==> src/rtl/uart_rx_fifo_pkg.sv <==
// Shared UART constants used by the receiver, transmitter and RX buffer.
package uart_rx_fifo_pkg;

    // Word width agreed between the UART receiver, transmitter and buffer.
    localparam int UART_DATA_BITS = 8;

    // Default RX buffer depth in entries (power of two).
    localparam int UART_RX_FIFO_DEPTH = 16;

endpackage

==> src/rtl/uart_rx_fifo_if.sv <==
// Valid/ready byte stream from the RX buffer to the console mux.
interface uart_rx_fifo_if
    import uart_rx_fifo_pkg::*;
#(
    parameter int WIDTH = UART_DATA_BITS
);
    logic             m_valid;
    logic [WIDTH-1:0] m_data;
    logic             m_ready;

    // Producer side: the RX buffer.
    modport master (output m_valid, output m_data, input m_ready);

    // Consumer side: the console mux.
    modport slave (input m_valid, input m_data, output m_ready);
endinterface

==> src/rtl/uart_rx_fifo_sync_fifo.sv <==
// First-word-fall-through synchronous FIFO with wrap-bit pointers.
module sync_fifo #(
    parameter  int WIDTH = 8,
    parameter  int DEPTH = 16,
    localparam int AW    = $clog2(DEPTH)
) (
    input  logic             clk,
    input  logic             rst_n,
    input  logic             push,
    input  logic [WIDTH-1:0] push_data,
    input  logic             pop,
    output logic             empty,
    output logic             full,
    output logic [AW:0]      level,
    output logic [WIDTH-1:0] rd_data,
    output logic             dropped
);
    localparam logic [AW:0] PTR_ONE = 1;

    logic [AW:0]      wr_ptr_q, wr_ptr_d;
    logic [AW:0]      rd_ptr_q, rd_ptr_d;
    logic [WIDTH-1:0] mem_q [DEPTH];
    logic             push_ok;
    logic             pop_ok;

    // The extra pointer bit tells a full buffer apart from an empty one.
    assign empty = (wr_ptr_q == rd_ptr_q);
    assign full  = (wr_ptr_q[AW-1:0] == rd_ptr_q[AW-1:0]) &&
                   (wr_ptr_q[AW] != rd_ptr_q[AW]);
    assign level = wr_ptr_q - rd_ptr_q;

    // A pop in the same cycle frees the slot, so a full buffer still accepts.
    assign pop_ok  = pop & ~empty;
    assign push_ok = push & (~full | pop_ok);
    assign dropped = push & full & ~pop_ok;

    // Head entry is read combinationally so data is presented with m_valid.
    assign rd_data = mem_q[rd_ptr_q[AW-1:0]];

    // Next pointer values from the accepted push/pop.
    always_comb begin
        // NOTE: every always_comb output gets a default first so no latch is inferred.
        wr_ptr_d = wr_ptr_q;
        rd_ptr_d = rd_ptr_q;
        if (push_ok) begin
            wr_ptr_d = wr_ptr_q + PTR_ONE;
        end
        if (pop_ok) begin
            rd_ptr_d = rd_ptr_q + PTR_ONE;
        end
    end

    // Pointer registers, cleared by reset.
    always_ff @(posedge clk or negedge rst_n) begin
        // NOTE: non-blocking assignments keep all flops updating from pre-edge values.
        if (!rst_n) begin
            wr_ptr_q <= '0;
            rd_ptr_q <= '0;
        end else begin
            wr_ptr_q <= wr_ptr_d;
            rd_ptr_q <= rd_ptr_d;
        end
    end

    // Storage array write port.
    always_ff @(posedge clk) begin
        // NOTE: storage is deliberately not reset; the pointers alone define what is valid.
        if (push_ok) begin
            mem_q[wr_ptr_q[AW-1:0]] <= push_data;
        end
    end
endmodule

==> src/rtl/uart_rx_fifo.sv <==
// Buffers bytes from the UART receiver and streams them out via valid/ready.
module uart_rx_fifo
    import uart_rx_fifo_pkg::*;
#(
    parameter  int DATA_BIT_COUNT = UART_DATA_BITS,
    parameter  int DEPTH          = UART_RX_FIFO_DEPTH,
    localparam int AW             = $clog2(DEPTH)
) (
    input  logic                      clk,
    input  logic                      rst_n,
    input  logic                      rx_ready,
    input  logic [DATA_BIT_COUNT-1:0] rx_data,
    uart_rx_fifo_if.master            m_if,
    output logic [AW:0]               level,
    output logic                      overflow,
    input  logic                      overflow_clr
);
    logic rx_ready_q;
    logic push_req;
    logic pop;
    logic overflow_q, overflow_d;
    logic fifo_empty;
    logic fifo_full;
    logic fifo_dropped;

    // The receiver holds ready high until the next start bit; push only on its rise.
    assign push_req = rx_ready & ~rx_ready_q;

    assign m_if.m_valid = ~fifo_empty;
    assign pop          = m_if.m_valid & m_if.m_ready;
    assign overflow     = overflow_q;

    sync_fifo #(
        .WIDTH (DATA_BIT_COUNT),
        .DEPTH (DEPTH)
    ) u_fifo (
        .clk       (clk),
        .rst_n     (rst_n),
        .push      (push_req),
        .push_data (rx_data),
        .pop       (pop),
        .empty     (fifo_empty),
        .full      (fifo_full),
        .level     (level),
        .rd_data   (m_if.m_data),
        .dropped   (fifo_dropped)
    );

    // Sticky overflow: a new drop beats a simultaneous clear.
    always_comb begin
        overflow_d = overflow_q;
        if (fifo_dropped) begin
            overflow_d = 1'b1;
        end else if (overflow_clr) begin
            overflow_d = 1'b0;
        end
    end

    // Edge-detector and overflow registers; ready history resets high to ignore a stale byte.
    always_ff @(posedge clk or negedge rst_n) begin
        if (!rst_n) begin
            rx_ready_q <= 1'b1;
            overflow_q <= 1'b0;
        end else begin
            rx_ready_q <= rx_ready;
            overflow_q <= overflow_d;
        end
    end

    // A byte can only be dropped when the buffer is full.
    assert property (@(posedge clk) disable iff (!rst_n) fifo_dropped |-> fifo_full);
endmodule
==> src/flat_wrapper.sv <==
// flat-port wrapper written by rule: the top's interface ports become plain ports
module uart_rx_fifo_flat import uart_rx_fifo_pkg::*;
#(
    parameter  int DATA_BIT_COUNT = UART_DATA_BITS,
    parameter  int DEPTH          = UART_RX_FIFO_DEPTH,
    localparam int AW             = $clog2(DEPTH)
)
  (clk, rst_n, rx_ready, rx_data, level, overflow, overflow_clr, m_if_m_valid, m_if_m_data, m_if_m_ready);
  uart_rx_fifo_if m_if_i ();
  input  logic clk;
  input  logic rst_n;
  input  logic rx_ready;
  input  logic [DATA_BIT_COUNT-1:0] rx_data;
  output logic [AW:0] level;
  output logic overflow;
  input  logic overflow_clr;
  output wire logic [$bits(m_if_i.m_valid)-1:0] m_if_m_valid;
  output wire logic [$bits(m_if_i.m_data)-1:0] m_if_m_data;
  input wire logic [$bits(m_if_i.m_ready)-1:0] m_if_m_ready;
  assign m_if_m_valid = m_if_i.m_valid;
  assign m_if_m_data = m_if_i.m_data;
  assign m_if_i.m_ready = m_if_m_ready;
  uart_rx_fifo #(.DATA_BIT_COUNT(DATA_BIT_COUNT), .DEPTH(DEPTH)) u_core (.clk(clk), .rst_n(rst_n), .rx_ready(rx_ready), .rx_data(rx_data), .m_if(m_if_i), .level(level), .overflow(overflow), .overflow_clr(overflow_clr));
endmodule
==> config.mk <==
export PLATFORM = ihp-sg13g2
export DESIGN_NAME = uart_rx_fifo_flat
export DESIGN_NICKNAME = d
export VERILOG_FILES = /design/src/rtl/uart_rx_fifo_pkg.sv /design/src/rtl/uart_rx_fifo_if.sv /design/src/rtl/uart_rx_fifo_sync_fifo.sv /design/src/rtl/uart_rx_fifo.sv /design/src/flat_wrapper.sv
export SDC_FILE = /design/constraint.sdc
export NUM_CORES = 1
export LEC_CHECK = 0
export ABC_AREA = 1
export BUFFER_PORTS_ARGS = -buffer_cell sg13g2_buf_2
export CORE_MARGIN = 20
export CORE_UTILIZATION = 45
export CTS_CLUSTER_SIZE = 6
export DETAILED_ROUTE_END_ITERATION = 12
export SYNTH_ARGS = -nofsm -noshare
export SYNTH_HDL_FRONTEND = slang
export SYNTH_SLANG_ARGS = --single-unit
==> constraint.sdc <==
create_clock -name clk -period 1.7 [get_ports clk]
set_clock_uncertainty 0.05 [all_clocks]
set_input_delay 0.255 -clock clk [delete_from_list [all_inputs] [get_ports clk]]
set_output_delay 0.255 -clock clk [all_outputs]
set_load 0.01 [all_outputs]
---- After elaboration in Yosys (flattened, before gate mapping) ----
Memory sizes are Yosys's and may differ from the RTL's.
Cells that the tools add are included.
Widths: inputs -> output; s select.
cells by class
  add/subtract/negate cells ............... 3
  multiply operators ...................... 0
  div/mod/pow operators ................... 0
  order comparisons ....................... 0
  equal/unequal tests ..................... 3
  shift-type cells ........................ 0
  muxes and demuxes ....................... 4
  bitwise gates (word level) .............. 11
  reductions and logical operators ........ 2
operators by type and width
  kind                 number
  $add 5x1->5 const B  2
  $and 1x1->1          6
  $eq 5x5->1           1
  $sub 5x5->5          1
  $eq 4x4->1           1
  $mux 1               4
  $not 1->1            4
  $reduce_bool 2->1    1
  $logic_and 1x1->1    1
  $ne 1x1->1           1
  $or 1x1->1           1
word-level totals
  register bits ........................... 12
  latch bits .............................. 0
  memory bits (writable) .................. 128
  ROM bits ................................ 0
  bits of input ports ..................... 13
  memories ................................ 1
memory list
  name                 depth  bits a word  read ports  clocked after memory_dff  wr ports  line                          text
  u_core.u_fifo.mem_q  16     8            1           0                         1         uart_rx_fifo_sync_fifo.sv:22  logic [WIDTH-1:0] mem_q [DEPTH];

---- Depth between registers and ports, before layout ----
Gate-level depths: netlist of the first run.
  depth in word-level cells ............... 8
  depth in mapped cells ................... 11
  gate-level depth less buffers ........... 10

---- By module ----
From an unflattened synthesis of the first run, not the netlist that was laid out.
second synthesis, totals
  cell total of the unflattened synthesis .. 921
  area total of the unflattened synthesis .. 13,685.7 um^2
by module, submodules not included
  module        times used  cells an instance  area an instance (um^2)
  sync_fifo     1           910                13,513.3
  uart_rx_fifo  1           11                 172.4

---- Worst setup path before layout of the first run ----
OpenSTA, ideal clock, no wires.
  path kind ............................... register to output
  from .................................... reg u_core.u_fifo.rd_ptr_q[0]
  to ...................................... out m_if_m_data[1]
  data arrival time ....................... 970 ps
  data required time ...................... 1,395 ps
  setup slack ............................. 425 ps
  cell stages (with the launch flop) ...... 8
  path buffers ............................ 2
  cells stage by stage .................... dfrbpq_1 > buf_1 > nor2_1 > buf_1 > a22oi_1 > o21ai_1 > a21oi_1 > o21ai_1
on the way
  cells in the longest elaborated chain, start to end .. 1
ends and longest elaborated chain
  item                    line                          text
  from (decl)             uart_rx_fifo_sync_fifo.sv:21  logic [AW:0] rd_ptr_q, rd_ptr_d;
  from (signal assigned)  uart_rx_fifo_sync_fifo.sv:61  rd_ptr_q <= rd_ptr_d;
  $mem_v2 16x8            n/a
  to (decl)               flat_wrapper.sv:18            output wire logic [$bits(m_if_i.m_data)-1:0] m_if_m_data;
No other way between the ends.

---- Final worst setup path of the first run ----
  from .................................... reg u_core.u_fifo.rd_ptr_q[1]
  to ...................................... out m_if_m_data[7]
Same word-level chain as after synthesis.

==> out/metrics.cfg, run 1 <==
[floorplanning]
dieArea_mm2 = 0.0425
core_region_area_mm2 = 0.0269
start_util_pct = 46.2
ioPinCount = 28
taps = 0
chipWidth_um = 206
rows = 43
dieHeight_um = 206

[worst_setup_path]
cp_cell_sequence = buf_2 > nand2_2 > inv_4 > buf_4 > buf_1 > a22oi_1 > nand3_1 > nand3_1 > nand2_1 > buf_2
worstSetupPathType = flop to output pin
reg2reg_depth = 13
arrival_ns = 1.39
slowest_stage = dfrbpq_2
cp-end-kind = output pin
crit_path_start_kind = flop
crit_required_ns = 1.39
worstPathMaxFanout = 8
r2r_setup_slack_ns = 0.10
slowest_delay_ns = 0.19

[global_route]
grt_start_max_net_pins = 17
antenna_found_initial = 0
grt_pass1_vias = 5898
grt_pass1_wl_um = 40600
gr-total-overflow = 0
grt_use_total_pct = 8.62

[routing]
viasPerCell = 5.64
routed_wl_um = 26700
metal3WireLength_um = 12200
drc = 0
wl_per_cell_um = 25.8
top_layer_used = Metal4
wl_metal2_um = 13800
first_pass_iters = 6
ant_nets = 0
drt_iter0_drc = 302
vias = 5848
dr_wl_metal4_um = 716

[cts]
clk_latency_ns = 0.37
cts.sinks = 140
clk_path_buf_depth = 3
clock-root-buffer = buf_8
h-tree-depth = 5
tritoncts = done
clk_pin_slew_ns = 0.02
cts_buffers = 49

[logic_synthesis]
post_synth.cell_area_avg_um2 = 16.0
synth.distinct_cells = 22
synth.largest_area_cell = dfrbpq_1
synth_cells = 777
ys_seq_area_share_pct = 55.2
syn-cell-area_mm2 = 0.0124
ys_ff_latch = 140
synth_warnings = 1
yosysTopAreaCellShare_pct = 55.2
synth.area.top_cells = dfrbpq_1 55%, nand2_1 11%, o21ai_1 8.9%, nand3_1 6.1%, nand2b_1 3.1%

[placement]
gp_congestion = 0.462
pre_cts_ws_ns = 0.0889
io_buffer_count = 27
hpwl_um = 20000

[timing]
rsz0062_at_grt = true
slew_violations = 0
fin_ws_ns = 0.00872
fanout_violations = 1
min_period_ns = 1.69
period_share_pct = 99.5
relSlewSlack_pct = 83.0
hold_violations = 0
setup_viol = 0
whs_ns = 0.0243
max_freq_ghz = 0.591
max_slew.worst_pin.slew_ns = 0.426

[power]
peakVddDrop_mv = 12.8
p_total_mw = 15.0
p_leak_nw = 793
powerDensity_mw_per_mm2 = 955

[run_status]
status = complete, but fails checks
violations = max-fanout violations

[layout]
diodes = 0
area_growth_pct = 26.8
drive_gt1_share_pct = 15.7
final_nets = 1039

[worst_hold_path]
worstHoldPathType = input pin to flop
whs_path_depth = 3

[job]
drv_cap = 0

==> registers in the layout (all words and copies together), names as in the netlist <==
name and count:
u_core.overflow 1, u_core.rx_ready_q 1, u_core.u_fifo.mem_q 128, u_core.u_fifo.rd_ptr_q 5, u_core.u_fifo.wr_ptr_q 5
==> stage by stage <==
stage / area, um2 / std cells / setup TNS (ns) / utilization (%)
after floorplan: 13300 / 904 / 0 / -
after global routing: 15800 / 1036 / -0.741 / 58.6
final: 15800 / 1036 / 0 / 58.6
after CTS: 15500 / 1033 / -0.130 / 57.7
after global placement: 13800 / 968 / 0 / 51.3
after detailed placement: 13800 / 968 / 0 / 51.3
==> worst max-delay path: cells and delay by family (launching register included) <==
family                 cells  cell delay [ns]
DFF                        1             0.19
and+or+nand+nor            4             0.28
AOI/OAI and AO/OA          1             0.06
buffers and inverters      5             0.48
==> cells in the final DEF (no fill, tap or decap), drive strengths merged <==
| cell | instances |
|---|---|
| a21oi | 22 |
| a221oi | 8 |
| a22oi | 16 |
| buf | 176 |
| dfrbpq | 140 |
| dlygate4sd3 | 1 |
| inv | 39 |
| nand2 | 210 |
| nand2b | 43 |
| nand3 | 84 |
| nor2 | 24 |
| nor2b | 2 |
| nor3 | 6 |
| o21ai | 122 |
| tiehi | 128 |
| xnor2 | 13 |
| xor2 | 2 |
==> cells in the mapped netlist <==
cell type / number
a21oi_1: 22
a221oi_1: 8
a22oi_1: 16
buf_1: 37
buf_2: 3
buf_4: 11
buf_8: 6
dfrbpq_1: 140
inv_1: 26
inv_2: 1
nand2_1: 193
nand2_2: 17
nand2b_1: 43
nand3_1: 84
nor2_1: 20
nor2_2: 4
nor2b_1: 2
nor3_1: 6
o21ai_1: 122
tiehi: 1
xnor2_1: 13
xor2_1: 2
==> layer usage <==
metal | vias to the layer above | global-route usage [%]
Metal5 | - | 0
Metal4 | 0 | 0.201
Metal2 | 2664 | 20.5
Metal3 | 97 | 14.4
Metal1 | 3087 | -
==> final timing paths <==
check	startpoint	to
max	u_core.u_fifo.rd_ptr_q[1]	m_if_m_data[7]
min	overflow_clr	u_core.overflow
max reg2reg	u_core.u_fifo.rd_ptr_q[0]	u_core.u_fifo.mem_q[15][2]
min reg2reg	u_core.u_fifo.mem_q[4][4]	u_core.u_fifo.mem_q[4][4]
max in group asynchronous	rst_n	u_core.u_fifo.rd_ptr_q[0]
min in group asynchronous	rst_n	u_core.u_fifo.wr_ptr_q[2]
==> cells by family (layout without fill, tap and decap cells) <==
family	after synthesis	in the layout	synth area share (%)
AO/OA/AOI/OAI	168	168	12.8
buffers and inverters	84	216	6.00
other	1	128	0.0584
XOR/XNOR	15	15	1.75
AND/OR/NAND/NOR	369	369	24.1
flip-flops	140	140	55.2
==> final cells by class <==
class / count / area (um2)
Clock inverter: 12 / 65.3
Tie cell: 128 / 929
Timing Repair Buffer: 128 / 1340
Clock buffer: 49 / 1500
Fill cell: 1473 / 11200
Multi-Input combinational cell: 552 / 4880
Inverter: 27 / 171
Sequential cell: 140 / 6870
==> what timing repair did <==
action | in CTS | in global routing
endpoints found under the hold margin | 1 | 0
hold buffers | 1 | 0
gates cloned | 0 | 0
gates resized for setup | 38 | 25
endpoints found under the setup margin | 9 | 22
setup buffers | 4 | 3
pin swaps | 9 | 19
==> report_power, final <==
| part | internal, mW | switching [mW] | total [mW] |
|---|---|---|---|
| logic | 1.79 | 2.35 | 4.15 |
| registers | 6.30 | 0.565 | 6.87 |
| clock network | 2.81 | 1.22 | 4.03 |
| total | 10.9 | 4.14 | 15.0 |
(Power assumes the default switching activity.)
==> inputs of run 2 (changes only) <==
Settings changed: PLACE_DENSITY_LB_ADDON from default to 0.25.
==> run 2 against run 1 <==
Effect of this change: the run ends with max-fanout violations, negative setup slack unresolved; total power increased by 1.2%; combinational power increased by 5%; count of clock-buffer cells in the layout unchanged; sequential cell count unchanged; routed wire length decreased by 0.68%; worst hold slack improved by 0.017 ns; utilization increased by 0.38 points; fmax decreased by 0.67%; critical path type unchanged; clock power about the same.
==> out/metrics.cfg, run 2 (synthesis gave the netlist of run 1 again) <==
[run_status]
status = complete, but fails checks
violations = max-fanout violations, negative setup slack

[routing]
drc = 0
routed_wl_um = 26600
drt_iter0_drc = 326
first_pass_iters = 5
wl_per_cell_um = 25.6
ant_nets = 0
vias = 5862
viasPerCell = 5.65

[cts]
tritoncts = done
clk_latency_ns = 0.37
h-tree-depth = 5
cts_buffers = 49
cts.sinks = 140
clk_path_buf_depth = 3
clk_pin_slew_ns = 0.03
clock-root-buffer = buf_8

[layout]
layout_common_cells = 189 x nand2_1, 136 x dfrbpq_1, 128 x tiehi, 122 x o21ai_1, 84 x nand3_1
ff_latch_area_mm2 = 0.00687
final_common_cell = nand2_1
design_area_mm2 = 0.0159
diodes = 0
largest_reg_flops = 128
final_nets = 1041
drive_gt1_share_pct = 15.1
area_growth_pct = 27.7
multi_input_area_mm2 = 0.00487
fillCellCount = 1463

[timing]
fanout_violations = 1
setup_viol = 1
hold_violations = 0
slew_violations = 0
max_slew.worst_pin.slew_ns = 0.433
period_share_pct = 100
relSlewSlack_pct = 82.7
fin_ws_ns = -0.00260
rsz0062_at_grt = true
max_freq_ghz = 0.587
whs_ns = 0.0418
min_period_ns = 1.70

[job]
drv_cap = 0

[floorplanning]
dieArea_mm2 = 0.0425
ioPinCount = 28
start_util_pct = 46.2
core_region_area_mm2 = 0.0269
rows = 43
taps = 0
chipWidth_um = 206
dieHeight_um = 206

[power]
powerDensity_mw_per_mm2 = 960
p_leak_nw = 790
peakVddDrop_mv = 14.1

[placement]
pre_cts_ws_ns = 0.115
io_buffer_count = 27
hpwl_um = 19600
gp_congestion = 0.465
post_dp_cell_area_mm2 = 0.0136

[global_route]
metal2_usage_pct = 21.4
gr-usage-metal4_pct = 0.159
grt_pass1_wl_um = 39500
grt_use_total_pct = 8.37
gr-total-overflow = 0
grt_use_metal3_pct = 12.9
grt_pass1_vias = 5724
busiest_layer = Metal2
grt_start_max_net_pins = 17
antenna_found_initial = 0

[worst_setup_path]
crit_path_start_kind = flop
arrival_ns = 1.40
crit_required_ns = 1.39
worstSetupPathType = flop to output pin
cp-end-kind = output pin
worstPathMaxFanout = 7

[worst_hold_path]
worstHoldPathType = input pin to flop

-- run 2: changes by cell type in the layout (fill, tap and decap cells not counted), sizes merged --
cell / change
dlygate4sd3: +2
-- run 2: path summary, 6_finish.rpt --
check | from | endpoint | slack, ns | depth (start not counted)
setup / recovery | u_core.u_fifo.rd_ptr_q[0] | m_if_m_data[6] | -0.003 | 9
hold / removal | rx_data[7] | u_core.u_fifo.mem_q[13][7] | 0.04 | 3
setup reg to reg | u_core.u_fifo.rd_ptr_q[1] | u_core.u_fifo.mem_q[1][0] | 0.10 | 9
hold reg to reg | u_core.u_fifo.mem_q[0][0] | u_core.u_fifo.mem_q[0][0] | 0.23 | 2
max in group asynchronous | rst_n | u_core.u_fifo.wr_ptr_q[4] | 0.88 | 3
min in group asynchronous | rst_n | u_core.u_fifo.wr_ptr_q[1] | 0.41 | 2
-- run 2: timing repair --
action,in CTS,in global routing
setup buffers,8,9
hold buffers,2,1
pin swaps,17,12
endpoints found under the hold margin,2,4
resized for setup,61,16
setup endpoints to repair,9,23
-- run 2: critical path, cell delays in order, from the launching register on --
cell and delay [ns]:
dfrbpq_2 0.23, nand2_2 0.08, inv_4 0.05, buf_16 0.08
buf_16 0.07, a221oi_1 0.17, o21ai_1 0.08, nand3_1 0.08
nand2_2 0.09, buf_8 0.10
-- run 2: per-layer routing --
| layer | vias up | wire length, um |
|---|---|---|
| Metal4 | 2 | 985 |
| Metal3 | 156 | 11300 |
| Metal5 | - | 8 |
| Metal2 | 2615 | 14300 |
| Metal1 | 3089 | - |
-- run 2: layout make-up --
| class | count | share of cell area, % |
|---|---|---|
| multi-input cells | 552 | 30.7 |
| clock inverters | 12 | 0.412 |
| tie cells | 128 | 5.86 |
| clock buffers | 49 | 9.48 |
| repair buffers | 130 | 9.28 |
| inverters | 27 | 1.02 |
| flip-flops and latches | 140 | 43.3 |
-- run 2: metrics by stage --
| step | power (mW) | std cells | setup TNS (ns) | utilization [%] |
|---|---|---|---|---|
| floorplan | 9.18 | 904 | 0 | - |
| global placement | 10.4 | 957 | 0 | 50.7 |
| detailed placement | 10.5 | 957 | 0 | 50.7 |
| CTS | 15.1 | 1028 | -0.0879 | 58.2 |
| global route | 15.9 | 1038 | -0.833 | 58.9 |
| finish | 15.2 | 1038 | -0.00260 | 58.9 |
-- run 2: where the power goes --
part | internal [mW] | switching, mW | total (mW)
Sequential | 6.30 | 0.556 | 6.86
Combinational | 1.99 | 2.36 | 4.35
Clock | 2.81 | 1.21 | 4.02
Total | 11.1 | 4.13 | 15.2
